## src/rtl/i2c_pkg.sv

```systemverilog
// Shared I2C definitions: bus-level constants and the target state encoding.
package i2c_pkg;

  localparam int   BIT_CNT_W = 3;
  localparam logic I2C_ACK   = 1'b0;
  localparam logic I2C_NACK  = 1'b1;

  typedef enum logic [3:0] {
    IDLE,
    ADDR,
    ADDR_ACK,
    WR_BYTE,
    WR_ACK,
    RD_WAIT,
    RD_BYTE,
    RD_ACK,
    IGNORE
  } i2c_state_e;

endpackage

```

## src/rtl/i2c_line_sync.sv

```systemverilog
// Two-flop synchroniser for one open-drain line, with registered rise/fall
// detect. level_o is aligned with the edge pulses.
module i2c_line_sync (
  input  logic clock_i,
  input  logic reset_i,
  input  logic line_i,
  output logic level_o,
  output logic rise_o,
  output logic fall_o
);

  logic meta_q, sync_q, prev_q, rise_q, fall_q;

  // Idle bus level is high, so reset to 1 to avoid a phantom edge.
  always_ff @(posedge clock_i) begin
    if (reset_i) begin
      meta_q <= 1'b1;
      sync_q <= 1'b1;
      prev_q <= 1'b1;
      rise_q <= 1'b0;
      fall_q <= 1'b0;
    end else begin
      meta_q <= line_i;
      sync_q <= meta_q;
      prev_q <= sync_q;
      rise_q <= sync_q & ~prev_q;
      fall_q <= ~sync_q & prev_q;
    end
  end

  assign level_o = prev_q;
  assign rise_o  = rise_q;
  assign fall_o  = fall_q;

endmodule

```

## src/rtl/i2c_target.sv

```systemverilog
// Byte-level I2C target: fixed 7-bit address, write delivery via strobe,
// read data via request/valid with SCL stretching while data is pending.
module i2c_target
  import i2c_pkg::*;
#(
  parameter logic [6:0] ADDRESS = 7'b1101000
) (
  input  logic       clock_i,
  input  logic       reset_i,
  input  logic       scl_in_i,
  input  logic       sda_in_i,
  output logic       scl_drive_low_o,
  output logic       sda_drive_low_o,
  output logic       selected_o,
  output logic       read_write_o,
  output logic [7:0] write_data_o,
  output logic       write_strobe_o,
  output logic       read_request_o,
  input  logic [7:0] read_data_i,
  input  logic       read_valid_i,
  output logic       stop_seen_o
);

  logic [1:0] raw, level, rise, fall;
  assign raw = {sda_in_i, scl_in_i};

  for (genvar gi = 0; gi < 2; gi++) begin : g_sync
    i2c_line_sync u_sync (
      .clock_i(clock_i), .reset_i(reset_i), .line_i(raw[gi]),
      .level_o(level[gi]), .rise_o(rise[gi]), .fall_o(fall[gi])
    );
  end

  logic scl_level, scl_rise, scl_fall, sda_level, start_det, stop_det;
  assign scl_level = level[0];
  assign scl_rise  = rise[0];
  assign scl_fall  = fall[0];
  assign sda_level = level[1];
  assign start_det = fall[1] & scl_level;
  assign stop_det  = rise[1] & scl_level;

  i2c_state_e           state_q, state_d;
  logic [BIT_CNT_W-1:0] cnt_q, cnt_d;
  logic [7:0]           shift_q, shift_d, wdata_q, wdata_d;
  logic sda_low_q, sda_low_d, scl_low_q, scl_low_d, selected_q, selected_d;
  logic rw_q, rw_d, wstrobe_q, wstrobe_d, rreq_q, rreq_d, stop_q, stop_d;
  logic loaded_q, loaded_d;

  always_ff @(posedge clock_i) begin
    if (reset_i) begin
      state_q    <= IDLE;
      cnt_q      <= '0;
      shift_q    <= 8'h00;
      wdata_q    <= 8'h00;
      sda_low_q  <= 1'b0;
      scl_low_q  <= 1'b0;
      selected_q <= 1'b0;
      rw_q       <= 1'b0;
      wstrobe_q  <= 1'b0;
      rreq_q     <= 1'b0;
      stop_q     <= 1'b0;
      loaded_q   <= 1'b0;
    end else begin
      state_q    <= state_d;
      cnt_q      <= cnt_d;
      shift_q    <= shift_d;
      wdata_q    <= wdata_d;
      sda_low_q  <= sda_low_d;
      scl_low_q  <= scl_low_d;
      selected_q <= selected_d;
      rw_q       <= rw_d;
      wstrobe_q  <= wstrobe_d;
      rreq_q     <= rreq_d;
      stop_q     <= stop_d;
      loaded_q   <= loaded_d;
    end
  end

  always_comb begin
    state_d    = state_q;
    cnt_d      = cnt_q;
    shift_d    = shift_q;
    wdata_d    = wdata_q;
    sda_low_d  = sda_low_q;
    scl_low_d  = scl_low_q;
    selected_d = selected_q;
    rw_d       = rw_q;
    wstrobe_d  = 1'b0;
    rreq_d     = 1'b0;
    stop_d     = 1'b0;
    loaded_d   = loaded_q;
    if (stop_det || start_det) begin
      state_d    = stop_det ? IDLE : ADDR;
      stop_d     = stop_det;
      cnt_d      = '0;
      sda_low_d  = 1'b0;
      scl_low_d  = 1'b0;
      selected_d = 1'b0;
      loaded_d   = 1'b0;
    end else begin
      unique case (state_q)
        ADDR, WR_BYTE: if (scl_rise) begin
          shift_d = {shift_q[6:0], sda_level};
          cnt_d   = cnt_q + 1'b1;
          if (cnt_q == 3'd7) begin
            if (state_q == WR_BYTE) begin
              wdata_d   = {shift_q[6:0], sda_level};
              wstrobe_d = 1'b1;
              state_d   = WR_ACK;
            end else if (shift_q[6:0] == ADDRESS) begin
              rw_d    = sda_level;
              state_d = ADDR_ACK;
            end else begin
              state_d = IGNORE;
            end
          end
        end
        // sda_low_q doubles as the phase flag: first fall drives, second releases.
        ADDR_ACK, WR_ACK: if (scl_fall) begin
          if (!sda_low_q) begin
            sda_low_d  = 1'b1;
            selected_d = 1'b1;
          end else begin
            sda_low_d = 1'b0;
            cnt_d     = '0;
            if (state_q == WR_ACK || !rw_q) begin
              state_d = WR_BYTE;
            end else begin
              state_d   = RD_WAIT;
              scl_low_d = 1'b1;
              rreq_d    = 1'b1;
              loaded_d  = 1'b0;
            end
          end
        end
        RD_WAIT: begin
          if (loaded_q) begin
            scl_low_d = 1'b0;
            cnt_d     = '0;
            state_d   = RD_BYTE;
          end else if (read_valid_i) begin
            shift_d   = read_data_i;
            sda_low_d = ~read_data_i[7];
            loaded_d  = 1'b1;
          end
        end
        RD_BYTE: if (scl_fall) begin
          if (cnt_q == 3'd7) begin
            sda_low_d = 1'b0;
            state_d   = RD_ACK;
          end else begin
            sda_low_d = ~shift_q[6];
            shift_d   = {shift_q[6:0], 1'b0};
            cnt_d     = cnt_q + 1'b1;
          end
        end
        RD_ACK: begin
          if (scl_rise && sda_level == I2C_NACK) begin
            state_d = IGNORE;
          end else if (scl_fall) begin
            state_d   = RD_WAIT;
            scl_low_d = 1'b1;
            rreq_d    = 1'b1;
            loaded_d  = 1'b0;
          end
        end
        default: ;
      endcase
    end
  end

  // A bus condition lets go of SCL immediately rather than a cycle later.
  assign scl_drive_low_o = scl_low_q & ~(start_det | stop_det);
  assign sda_drive_low_o = sda_low_q;
  assign selected_o      = selected_q;
  assign read_write_o    = rw_q;
  assign write_data_o    = wdata_q;
  assign write_strobe_o  = wstrobe_q;
  assign read_request_o  = rreq_q;
  assign stop_seen_o     = stop_q;

endmodule

```

## config.mk

```make
export PLATFORM = asap7
export DESIGN_NAME = i2c_target
export DESIGN_NICKNAME = d
export VERILOG_FILES = /design/src/rtl/i2c_pkg.sv /design/src/rtl/i2c_line_sync.sv /design/src/rtl/i2c_target.sv
export SDC_FILE = /design/constraint.sdc
export NUM_CORES = 1
export LEC_CHECK = 0
export ABC_AREA = 1
export BUFFER_PORTS_ARGS = -buffer_cell BUFx2_ASAP7_75t_R
export CELL_PAD_IN_SITES_DETAIL_PLACEMENT = 0
export CELL_PAD_IN_SITES_GLOBAL_PLACEMENT = 1
export CORE_MARGIN = 3
export CORE_UTILIZATION = 45
export CORNER = WC
export CTS_BUF_LIST = BUFx4_ASAP7_75t_R BUFx8_ASAP7_75t_R BUFx16f_ASAP7_75t_R
export DETAILED_ROUTE_END_ITERATION = 10
export HOLD_SLACK_MARGIN = 2.0
export PLACE_DENSITY_LB_ADDON = 0.1
export SLEW_MARGIN = 0
export SYNTH_ARGS = -nofsm -noshare
export SYNTH_HDL_FRONTEND = slang
export SYNTH_HIERARCHICAL = 1
export SYNTH_MINIMUM_KEEP_SIZE = 0
export SYNTH_SLANG_ARGS = --single-unit
```

## constraint.sdc

```tcl
# times in ps, capacitances in fF
create_clock -name clock_i -period 635 [get_ports clock_i]
set_input_delay 31.75 -clock clock_i [delete_from_list [all_inputs] [get_ports clock_i]]
set_output_delay 31.75 -clock clock_i [all_outputs]
set_load 0.5 [all_outputs]
```

Word level (Yosys, flattened, before mapping)
Cells that the tools add are included.

word-level totals
  register bits after elaboration = 40
  input port bits = 13
  word-level logic and storage cells = 152
  output and inout port bits = 15

operators by class
  bitwise operators = 21
  add/subtract/negate cells = 1
  multiplexer cells = 57
  equality and inequality tests = 28
  reductions and logical operators = 23

operators with widths
  kind                                                    count
  2-to-1 mux 4 bit                                        12
  2-to-1 mux 7 bit                                        5
  2-to-1 mux 1 bit                                        26
  2-to-1 mux 3 bit                                        7
  case mux 7 bit (3 select lines)                         1
  AND reduction 7 bit                                     3
  case mux 4 bit (5 select lines)                         1
  equality test 4 x 3 -> 1 bit (second input constant)    4
  inequality test 2 bit (second input constant)           7
  inverter 1 bit                                          13
  inequality test 3 bit (second input constant)           4
  case mux 3 bit (4 select lines)                         1
  AND reduction 6 bit                                     2
  AND reduction 5 bit                                     2
  inequality test 3 x 2 -> 1 bit (second input constant)  3
  case mux 1 bit (3 select lines)                         3
  AND reduction 9 bit                                     1
  nonzero test 3 bit                                      3
  equality test 4 x 2 -> 1 bit (second input constant)    2
  inequality test 2 x 1 -> 1 bit (second input constant)  4
  OR reduction 2 bit                                      4
  AND 1 bit                                               7
  equality test 7 bit (second input constant)             1
  nonzero test 6 bit                                      1
  12 further kinds                                        13

Logic depth before layout (Yosys ltp)
Gate-level depths: netlist of run 1.

  depth in word-level cells = 7
  gate-level depth with buffers = 10
  gate-level depth less buffers = 9

By module
Netlist of run 1, hierarchy kept.

modules (own cells, without submodules)
  module         area an instance (um^2)  times used  seq. area each (um^2)  cells an instance
  i2c_target     30.326                   1           8.748                  253
  i2c_line_sync  2.449                    2           1.458                  15

Worst setup path before layout of run 1
No wires, ideal clock.

  kind = register -> register
  start point = register state_q[3]
  end point = register wdata_q[6], in the netlist write_data_o[6]
  path buffers = 1
  arrival = 385.4 ps
  stages on the path, launching flop included = 8
  setup time = 28.3 ps
  slack = 221.4 ps
  cells stage by stage = DFFHQNx1 NAND2x1 NOR2x2 AND4x1 NAND2x2 BUFx3 AOI21x1 OA21x2

between the ends
  cells in the longest elaborated chain, start to end = 3
  elaborated cells on any way between the ends = 4
  classes of those cells = eq/ne (2); reduce/logical (2)

RTL lines
  what                                                                          RTL line                              RTL
  from (decl)                                                                   i2c_target.sv:42                      i2c_state_e state_q, state_d;
  from (signal assigned)                                                        i2c_target.sv:64                      state_q <= state_d;
  equality test 4 x 2 -> 1 bit or equality test 4 x 1 -> 1 bit (tied branches)  i2c_target.sv:101, i2c_target.sv:106
  OR reduction 2 bit                                                            i2c_target.sv:101                     unique case (state_q)
  AND reduction 5 bit (no line) *                                               -
  to (signal assigned)                                                          i2c_target.sv:67                      wdata_q <= wdata_d;
  to (decl)                                                                     i2c_target.sv:44                      logic [7:0] shift_q, shift_d, wdata_q, wdata_d;

Every way passes the cells marked *; elsewhere a longest branch is shown, timed or not.
A chain may end at the register's enable or synchronous reset.

Worst setup path after layout of run 1
  start point = register state_q[0]
  end point = register shift_q[1]

between the ends
  cells in the longest elaborated chain, start to end = 4
  elaborated cells on any way between the ends = 13
  classes of those cells = eq/ne (9); mux (1); reduce/logical (3)

RTL lines
  what                                                                            RTL line           RTL
  equality test 4 x 2 -> 1 bit or equality test 4 x 1 -> 1 bit (tied branches)    i2c_target.sv:101
  OR reduction 2 bit                                                              i2c_target.sv:101
  inequality test 2 x 1 -> 1 bit (no line) or nonzero test 3 bit (tied branches)  -
  AND reduction 7 bit (no line)                                                   -
  to (signal assigned)                                                            i2c_target.sv:66   shift_q <= shift_d;
  to (decl)                                                                       i2c_target.sv:44

Several ways; a longest one is shown, not always the timed one.

==> summary.md, run 1 <==
| Metric | Value |
|---|---|
| RSZ-0062 raised after global routing | `false` |
| Achievable Freq | `2.007 GHz` |
| Final Non-Filler Cells | `377` |
| Register bit total from synthesis | `40` |
| Area contributors post-synth | `DFFHQNx1 (33%), AOI21x1 (9.6%), NAND2x1 (7.0%)` |
| Routability cong. | `0.5288` |
| Hpwl dp | `521 um` |
| R2R setup slack | `137 ps` |
| Cell taking the most area after synthesis | `DFFHQNx1` |
| Core box area | `73.67 um^2` |
| Share of layout cells above drive strength 1 | `0.3143` |
| Worst VDD drop | `0.8962 mV` |
| CTS tree | `built` |
| Die Y | `14.85 um` |
| Final period util | `0.7846` |
| Initial Utilization | `0.4781` |
| First drt pass iteration count | `2` |
| Warnings, synthesis | `34` |
| Number of remaining DRC errors | `0` |
| Relative slew margins | `0.2585` |
| Least-Margin Pin Slew | `237.3 ps` |
| R2r startpoint | `state_q[0]` |
| Clock Tree Root | `BUFx4` |
| Final wirelength | `639 um` |
| Power Density | `3182 mW/mm^2` |
| Area delta synth->final | `11.30%` |
| Via total after detailed routing | `2220` |
| Final Net Count | `327` |
| CTS buffer count | `5` |
| Register area share after synthesis | `0.3311` |
| Cells on worst reg2reg path | `7` |
| Final setup violation count | `0` |
| DP Cell Count | `365` |
| H-tree Lvls | `2` |
| Reg clk slew, reported paths | `40 ps` |
| Final instance area | `39.21 um^2` |
| DIE WIDTH | `14.85 um` |
| Ant. Diodes | `0` |
| Slew Viols, Final | `0` |
| Startpoint types | `flop` |
| Syn nets | `296` |
| Tot Pwr | `124.7 uW` |
| Min-Delay Path Depth | `3` |
| M3 Track Usage GR | `0.06783` |
| Worst hold start | `scl_in_i` |
| CP required | `690 ps` |
| Crit path kind | `reg -> reg` |
| Synth top area share | `0.3311` |
| Worst-path fanout max | `19` |
| Drt initial violations | `27` |
| Clk Latency, worst-skew pair | `83 ps` |
| Hold Path End | `g_sync[0].u_sync/meta_q` |
| Dpl ws | `142.6 ps` |
| Area after DPL | `37.95 um^2` |
| Status | `completed` |
| Final hold violation count | `0` |
| Largest net degree at the start of global routing | `27` |
| M2 Resource Use GR | `0.08102` |
| Clock skew | `6.234 ps` |
| TNS Setup | `0 ps` |
| Clk sink count | `40` |
| ANT nets after route | `0` |
| Wirelength per Cell | `1.695 um` |
| Final min period | `498.2 ps` |
| MaxCap Viol Count | `0` |
| GRT Residual Overflow | `0` |
| # Post-CTS Setup Buffers | `0` |
| Avg Cell Area, Syn | `0.1245 um^2` |
| Critical Path Sink Type | `flop` |
| I/O pins | `28` |
| Post-Synthesis Cells | `283` |
| Lkg Pwr | `0.5277 uW` |
| Gr busiest metal | `M2` |
| Drt via density | `5.889` |
| M4 Track Usage GR | `0.01502` |
| Vias in the first global route | `2134` |
| Worst r2r dst | `shift_q[1]` |
| # port buffers | `27` |
| Yosys cell types | `32` |
| Post-Syn Area | `35.23 um^2` |
| First-pass GRT wire length | `1056 um` |
| Rows | `31` |
| Hold/Removal Path Class | `in -> reg` |
| Gr usage total | `0.03638` |
| Die ar. | `220.4 um^2` |
| FILL cells | `421` |
| WP data arrival | `553 ps` |
| Clock Tree Buf Depth | `2` |
| Setup WS post-layout | `136.8 ps` |
## what timing repair did
| item | CTS | global route |
|---|---|---|
| hold buffers | 4 | 0 |
| hold endpoints to repair | 5 | 0 |
| resized for setup | 0 | 0 |
## critical path, stage by stage, from the launching register on
cell      delay (ps)
DFFHQNx1         152
INVx2             46
NAND3x2           77
AO21x2            61
NAND2x2           36
NOR2x2            49
NAND2x1           25
AOI21x1           20
## cells in the final DEF (no fill, tap or decap), drive strengths merged, types with 2 or more instances in the layout
master / instances
AND2: 14
AND3: 8
AO21: 14
AOI21: 29
AOI211: 2
BUF: 38
DFFHQN: 40
INV: 55
NAND2: 37
NAND3: 8
NOR2: 23
NOR3: 4
OA21: 12
OAI21: 16
OR2: 4
OR3: 5
XOR2: 2
## sequential cells by signal, indices dropped and copies added (netlist names)
name                   flops
g_sync.u_sync/rise_o       2
g_sync.u_sync/fall_o       2
selected_o                 1
g_sync.u_sync/sync_q       2
g_sync.u_sync/level_o      2
stop_seen_o                1
read_request_o             1
state_q                    4
scl_low_q                  1
cnt_q                      3
read_write_o               1
shift_q                    7
write_data_o               8
g_sync.u_sync/meta_q       2
write_strobe_o             1
sda_drive_low_o            1
loaded_q                   1
## per-stage QoR
step | hold WS, ps | util
floorplan | 30.67 | -
global placement | 74.03 | 0.5151
detailed placement | 74.61 | 0.5151
CTS | 5.089 | 0.5322
global route | 3.417 | 0.5322
finish | 6.363 | 0.5322
## cell usage after synthesis (all sizes together)
master / count
OR3: 5
OR2: 4
AOI211: 2
BUF: 8
DFFHQN: 40
AND4: 1
NAND2: 37
OAI21: 16
NAND3: 8
XOR2: 2
AO21: 14
NOR3: 4
AOI22: 1
AND2: 14
OA21: 12
NOR2: 23
INV: 53
AND3: 8
AO31: 1
OAI22: 1
AOI21: 29
## report_power, final
group / internal [uW] / switching, uW
clock: 20.3 / 20.2
sequential: 60.5 / 2.34
combinational: 7.81 / 13.1
total: 88.6 / 35.6
## kinds of logic (layout without fill, tap and decap cells)
family / count (synthesis) / count (layout) / synth area share
and+or+nand+nor: 104 / 104 / 0.3104
DFF: 40 / 40 / 0.3311
buffers and inverters: 61 / 93 / 0.1055
xor gates and xnor gates: 2 / 2 / 0.009106
AOI/OAI and AO/OA: 76 / 76 / 0.2438
## area by class of cell
type	instances	area [um^2]	share of cell area
clock inverters	2	0.1312	0.003347
multi-input cells	182	19.84	0.5061
flip-flops and latches	40	11.66	0.2975
inverters	53	2.595	0.06620
clock buffers	6	0.8311	0.02120
well taps	62	1.808	0.04611
repair buffers	32	2.333	0.05950
## worst max-delay path by stage
stage / from / end / slack (ps) / cells past startpoint
2_1_floorplan: state_q[3] / write_data_o[6] / 221 / 7
3_5_place_dp: state_q[0] / shift_q[4] / 143 / 7
3_3_place_gp: state_q[0] / shift_q[5] / 150 / 7
4_1_cts: state_q[0] / shift_q[4] / 135 / 7
6_report: state_q[0] / shift_q[1] / 137 / 7
5_1_grt: state_q[0] / shift_q[1] / 116 / 7
## per-layer routing
layer  vias up  share of wire  routed length, um
M6           0              0                  0
M4          25          0.075                 48
M1         956              -                  -
M5           0          0.042                 27
M2        1155           0.43                273
M7           -              0                  0
M3          84           0.45                290
(Power assumes the default switching activity.)
==> run 2: changes to the inputs <==
Settings changed: ABC_AREA 1 to 0.
Clock period 635 ps to 500 ps, I/O delays scaled along.
==> run 2 against run 1 <==
Via count rose by 1.7%. Critical path depth did not move. Global-route usage rose by 0.094 points. Utilization fell by 2.4 points. Die area fell by 2.3%. Cell count fell by 3.7%. Clock skew fell by 1.2 ps. Non-clock buffer count rose by 14. Fmax rose by 9.0%. Setup slack got worse by 94 ps. Sequential share of layout area rose by 2.0 points. Largest power group unchanged.
==> summary.md, run 2 <==
| Metric | Value |
|---|---|
| Final hold violation count | `0 (unchanged)` |
| Routability cong. | `0.5719 (+8.2%)` |
| Most common cell after layout, fill and taps aside | `BUFx2` |
| Final Non-Filler Cells | `363 (-3.7%)` |
| Reg clk slew, reported paths | `38 ps (about the same)` |
| R2R setup slack | `43 ps (-94 ps)` |
| Status | `completed` |
| DIE WIDTH | `14.67 um (-1.2%)` |
| Register bit total from synthesis | `40 (unchanged)` |
| Clock Tree Buf Depth | `2 (unchanged)` |
| Post-Synthesis Cells | `278 (-1.8%)` |
| Wirelength per Cell | `1.813 um (+6.9%)` |
| Power Density | `3646 mW/mm^2 (+15%)` |
| Drt via density | `6.220 (+5.6%)` |
| Warnings, synthesis | `34 (unchanged)` |
| GRT Residual Overflow | `0 (unchanged)` |
| Share of layout cells above drive strength 1 | `0.3887 (+0.07442)` |
| Clock Tree Root | `BUFx4` |
| Final period util | `0.9144 (+0.1297)` |
| Critical Path Sink Type | `flop` |
| Via total after detailed routing | `2258 (+1.7%)` |
| Clock skew | `5.039 ps (-1.195 ps)` |
| Largest net degree at the start of global routing | `19 (-30%)` |
| Gr usage total | `0.03732 (+0.0009412)` |
| Startpoint types | `flop` |
| Least-Margin Pin Slew | `151.9 ps (-85.43 ps)` |
| Synth top cells by count | `DFFHQNx1 (40), INVx1 (31), NAND2x1 (25), AO21x1 (20), OA211x2 (20)` |
| MaxCap Viol Count | `0 (unchanged)` |
| Post-Syn Area | `33.86 um^2 (-3.9%)` |
| Slew Viols, Final | `0 (unchanged)` |
| Post_cts resized | `0 (unchanged)` |
| I/O pins | `28 (unchanged)` |
| # Post-CTS Setup Buffers | `0 (unchanged)` |
| Max FFs per register | `8 (unchanged)` |
| CTS Hold Bufs | `3 (-1)` |
| Number of remaining DRC errors | `0 (unchanged)` |
| Final setup violation count | `0 (unchanged)` |
| FILL cells | `406 (-3.6%)` |
| Initial Utilization | `0.4681 (-0.009979)` |
| Int Pwr | `103.4 uW (+17%)` |
| Clock power frac | `0.388 (+0.063)` |
| Area delta synth->final | `8.569%` |
| Cell taking the most area after synthesis | `DFFHQNx1` |
| End-of-flow core utilization | `0.5083 (-0.02389)` |
| Clk Latency, worst-skew pair | `81 ps (about the same)` |
| DP Cell Count | `352 (-3.6%)` |
| Most frequent cells in the layout | `BUFx2 (45), DFFHQNx1 (40), INVx1 (31)` |
| Register area share after synthesis | `0.3445 (+0.01340)` |
| Hold/Removal Path Class | `in -> reg` |
| Drt initial violations | `63 (+130%)` |
| Final Net Count | `313 (-4.3%)` |
| Lkg Pwr | `0.5275 uW (about the same)` |
| Worst VDD drop | `1.265 mV (+41%)` |
| H-tree Lvls | `2 (unchanged)` |
| CTS buffer count | `5 (unchanged)` |
| Relative slew margins | `0.5254 (+0.2670)` |
| Register share of total power | `0.563 (+0.059)` |
| CTS tree | `built` |
| Syn nets | `291 (-1.7%)` |
| Top-count cell post-synth | `DFFHQNx1` |
| Area contributors post-synth | `DFFHQNx1 (34%), OA211x2 (6.9%), NAND2x1 (6.5%)` |
| Asr flop ratio synth | `0 (unchanged)` |
| Final wirelength | `658 um (+3.0%)` |
| Sw Ratio | `0.2243 (-0.06140)` |
| Rows | `31 (unchanged)` |
| TNS Setup | `0 ps (unchanged)` |
| RSZ-0062 raised after global routing | `false` |
| Hpwl dp | `517.4 um (-0.69%)` |
| Clk sink count | `40 (unchanged)` |
| Yosys cell types | `37 (+16%)` |
| ANT nets after route | `0 (unchanged)` |
| Synth top area share | `0.3445 (+0.01340)` |
| Core box area | `72.32 um^2 (-1.8%)` |
| Final min period | `457.2 ps (-41.05 ps)` |
| Dpl ws | `48.69 ps (-93.95 ps)` |
| Crit path kind | `reg -> reg` |
| Achievable Freq | `2.187 GHz (+9.0%)` |
| CP required | `562 ps (-128 ps)` |
| WP data arrival | `519 ps (-34 ps)` |
| Top_reg_cell synth | `DFFHQNx1` |
| Storage element area | `11.66 um^2 (unchanged)` |
| Setup WS post-layout | `42.82 ps (-93.95 ps)` |
| Tot Pwr | `134.0 uW (+7.4%)` |
| Vias in the first global route | `2095 (-1.8%)` |
| Switching power total | `30.06 uW (-16%)` |
| First-pass GRT wire length | `1036 um (-1.9%)` |
| Gate power share | `0.050 (-0.121)` |
| Worst-path fanout max | `14 (-5)` |
| Avg Cell Area, Syn | `0.1218 um^2 (-2.2%)` |
| First drt pass iteration count | `3 (+1)` |
| Die ar. | `215.3 um^2 (-2.3%)` |
| Ant. Diodes | `0 (unchanged)` |
| Area of the multi-input gates | `17.13 um^2 (-14%)` |
| # port buffers | `27 (unchanged)` |
| Die Y | `14.67 um (-1.2%)` |
[run 2: changes by cell type in the layout (fill, tap and decap cells not counted), sizes merged, moves of 8 or more]
cell | before | now
AOI21 | 29 | 3
NAND2 | 37 | 26
INV | 55 | 40
BUF | 38 | 52
AND3 | 8 | 16
OAI21 | 16 | 6
OA211 | 0 | 20
[run 2: cell families after synthesis]
group / after synthesis / share of synthesized area
AOI/OAI and AO/OA: 65 / 0.2089
xor gates and xnor gates: 1 / 0.004737
buffers and inverters: 69 / 0.1494
DFF: 40 / 0.3445
and+or+nand+nor: 103 / 0.2924
[run 2: per-stage QoR]
step | hold WS, ps | cell area [um^2]
2_1_floorplan | 20.18 | 33.85
3_3_place_gp | 68.12 | 35.58
3_5_place_dp | 68.33 | 35.58
4_1_cts | 13.82 | 36.76
5_1_grt | 11.13 | 36.76
6_report | 13.60 | 36.76
[run 2: power by group through the flow]
| stage | Combinational (uW) | Clock (uW) | Sequential, uW |
|---|---|---|---|
| after global routing | 7.08 | 55.0 | 75.3 |
| after global placement | 6.43 | 0 | 78.5 |
| after detailed placement | 6.40 | 0 | 78.5 |
| final | 6.67 | 51.9 | 75.4 |
| after floorplan | 4.48 | 0 | 78.5 |
| after CTS | 6.72 | 52.6 | 75.4 |
[run 2: worst paths after layout]
check | start | endpoint | cells after the start
max | state_q[0] | shift_q[5] | 7
min | reset_i | stop_seen_o | 3
max reg2reg | state_q[0] | shift_q[5] | 7
min reg2reg | g_sync[0].u_sync/meta_q | g_sync[0].u_sync/sync_q | 1
[run 2: worst max-delay path, stage by stage (launching register included)]
cell      delay [ps]
DFFHQNx1          94
BUFx2             58
NAND2x2           32
OR2x2             49
AOI21x1           21
OR4x2            110
NAND2x1           28
OA211x2           42
[run 2: area by class of cell]
| class | instances | share of cell area |
|---|---|---|
| repair buffers | 46 | 0.09163 |
| multi-input cells | 169 | 0.4661 |
| flip-flops and latches | 40 | 0.3173 |
| clock buffers | 6 | 0.02261 |
| inverters | 38 | 0.04958 |
| clock inverters | 2 | 0.003570 |
| well taps | 62 | 0.04919 |
[run 2: layer usage]
metal | GRT usage | vias to the layer above | routed length, um
M2 | 0.07910 | 1178 | 255
M3 | 0.07282 | 101 | 315
M1 | - | 961 | -
M5 | 0.008810 | 0 | 16
M4 | 0.02029 | 18 | 71
M6 | 0 | 0 | 0
M7 | 0 | - | 0
==> run 3: changes to the inputs <==
Settings changed: ABC_AREA 0 to 1.
Clock period 500 ps to 440 ps, I/O delays scaled along.
==> run 3 against run 2 <==
Count of clock-buffer cells in the layout rose by 2. Design area rose by 12%. Critical path type unchanged. Combinational power grew to 5.1 times the previous value.
==> summary.md, run 3 (synthesized netlist as in run 1, its figures left out) <==
| Metric | Value |
|---|---|
| Dpl ws | `9.480 ps (-39.21 ps)` |
| Achievable Freq | `2.357 GHz (+7.8%)` |
| Final Net Count | `348 (+11%)` |
| Worst VDD drop | `1.557 mV (+23%)` |
| Startpoint types | `flop` |
| Via total after detailed routing | `2346 (+3.9%)` |
| Drt initial violations | `66 (+4.8%)` |
| Least-Margin Pin Slew | `163.5 ps (+11.60 ps)` |
| Die Y | `14.85 um (+1.2%)` |
| Clock Tree Buf Depth | `2 (unchanged)` |
| Clk sink count | `40 (unchanged)` |
| First drt pass iteration count | `2 (-1)` |
| First-pass GRT wire length | `1096 um (+5.8%)` |
| Share of layout cells above drive strength 1 | `0.3601 (-0.02859)` |
| Cells on worst reg2reg path | `7 (unchanged)` |
| R2r startpoint | `state_q[3]` |
| Reg clk slew, reported paths | `38 ps (about the same)` |
| Final instance area | `41.20 um^2 (+12%)` |
| Worst r2r dst | `cnt_q[2]` |
| DIE WIDTH | `14.85 um (+1.2%)` |
| CP cell instances | `NAND2x1 > INVx1 > NAND2x1 > AOI22x1 > NOR2x1 > NAND3x1 > AOI21x1` |
| Die ar. | `220.4 um^2 (+2.4%)` |
| FILL cells | `421 (+3.7%)` |
| Top Layer Used | `M5` |
| Final period util | `0.9642 (+0.04989)` |
| CTS tree | `built` |
| Initial Utilization | `0.4781 (+0.009979)` |
| # port buffers | `27 (unchanged)` |
| Max FFs per register | `8 (unchanged)` |
| Status | `completed` |
| Number of remaining DRC errors | `0 (unchanged)` |
| M2 Wirelength | `287 um (+13%)` |
| Hold/Removal Path Class | `in -> reg` |
| Rows | `31 (unchanged)` |
| Gr usage total | `0.03764 (+0.0003234)` |
| DR WL M4 | `38 um (-46%)` |
| Final hold violation count | `0 (unchanged)` |
| ANT nets after route | `0 (unchanged)` |
| Drt via density | `5.894 (-5.2%)` |
| Critical Path Sink Type | `flop` |
| WP data arrival | `486 ps (-33 ps)` |
| Crit path kind | `reg -> reg` |
| Critical Path Source | `state_q[3]` |
| Hpwl dp | `548.6 um (+6.0%)` |
| Lkg Pwr | `0.5672 uW (+7.5%)` |
| Worst hold start | `read_data_i[6]` |
| Routability cong. | `0.5334 (-6.7%)` |
| MaxCap Viol Count | `0 (unchanged)` |
| TNS Setup | `0 ps (unchanged)` |
| Area delta synth->final | `16.97%` |
| Vias in the first global route | `2232 (+6.5%)` |
| Final setup violation count | `0 (unchanged)` |
| Worst-path fanout max | `6 (-8)` |
| H-tree Lvls | `2 (unchanged)` |
| Power Density | `4868 mW/mm^2 (+34%)` |
| GRT Residual Overflow | `0 (unchanged)` |
| CP max stage delay | `116 ps (+6 ps)` |
| Most frequent cells in the layout | `BUFx2 (47), INVx1 (43), DFFHQNx1 (39)` |
| Worst Hold Slack | `4.304 ps (-9.295 ps)` |
| Clk Latency, worst-skew pair | `83 ps (about the same)` |
| Final min period | `424.3 ps (-32.91 ps)` |
| Ant. Diodes | `0 (unchanged)` |
| DR WL M3 | `329 um (+4.4%)` |
| I/O pins | `28 (unchanged)` |
| Core box area | `73.67 um^2 (+1.9%)` |
| CP required | `502 ps (-60 ps)` |
| Worst path slowest cell | `DFFHQNx1` |
| R2R setup slack | `16 ps (-27 ps)` |
| Relative slew margins | `0.4892 (-0.03626)` |
| Area after DPL | `38.72 um^2 (+8.9%)` |
| Critical path endpoint | `cnt_q[2]` |
| Largest net degree at the start of global routing | `27 (+8)` |
| Slew Viols, Final | `0 (unchanged)` |
| Most common cell after layout, fill and taps aside | `BUFx2` |
| Tot Pwr | `200.6 uW (+50%)` |
| Setup WS post-layout | `15.73 ps (-27.09 ps)` |
| Clock skew | `5.850 ps (+0.8112 ps)` |
| Critical Path Most Common Cell | `NAND2x1` |
| CTS buffer count | `5 (unchanged)` |
| Clock Tree Root | `BUFx4` |
| Wirelength per Cell | `1.706 um (-5.9%)` |
| RSZ-0062 raised after global routing | `false` |
| Final wirelength | `679 um (+3.2%)` |
==> run 3: layer usage <==
| metal | track usage | vias to the layer above |
|---|---|---|
| M7 | 0 | - |
| M6 | 0 | 0 |
| M5 | 0.01171 | 0 |
| M4 | 0.01485 | 22 |
| M3 | 0.07247 | 71 |
| M2 | 0.08324 | 1255 |
| M1 | - | 998 |
==> run 3: worst max-delay path: cells and delay by family (launching register included) <==
kind            cells  cell delay (ps)
simple gates        4              197
flops               1              116
compound gates      2               51
buf+inv             1               38
==> run 3: area by class of cell <==
type | count | area (um^2) | area share
Multi-Input combinational cell | 182 | 19.84 | 0.4816
Sequential cell | 40 | 11.68 | 0.2834
Timing Repair Buffer | 53 | 3.951 | 0.09590
Inverter | 53 | 2.595 | 0.06299
Tap cell | 62 | 1.808 | 0.04388
Clock buffer | 8 | 1.327 | 0.03220
==> run 3: what timing repair did <==
item / CTS / global route
hold buffers: 12 / 0
hold endpoints to repair: 9 / 0
setup buffers: 0 / 3
gates resized for setup: 0 / 2
setup endpoints to repair: 0 / 21
==> run 3: worst min-delay path by stage <==
stage,to,depth (start not counted)
after floorplan,g_sync[0].u_sync/fall_o,1
after global placement,g_sync[1].u_sync/meta_q,2
after detailed placement,g_sync[1].u_sync/meta_q,2
after CTS,shift_q[6],4
after global routing,shift_q[6],4
final,shift_q[6],4
==> run 3: per-stage QoR <==
step	util	cells
global placement	0.5256	375
floorplan	-	283
finish	0.5593	398
global route	0.5593	398
detailed placement	0.5256	375
CTS	0.5555	395
==> run 3: where the power goes <==
part / switching (uW) / internal (uW)
clock: 30.2 / 45.9
sequential: 2.75 / 87.3
combinational: 20.3 / 13.5
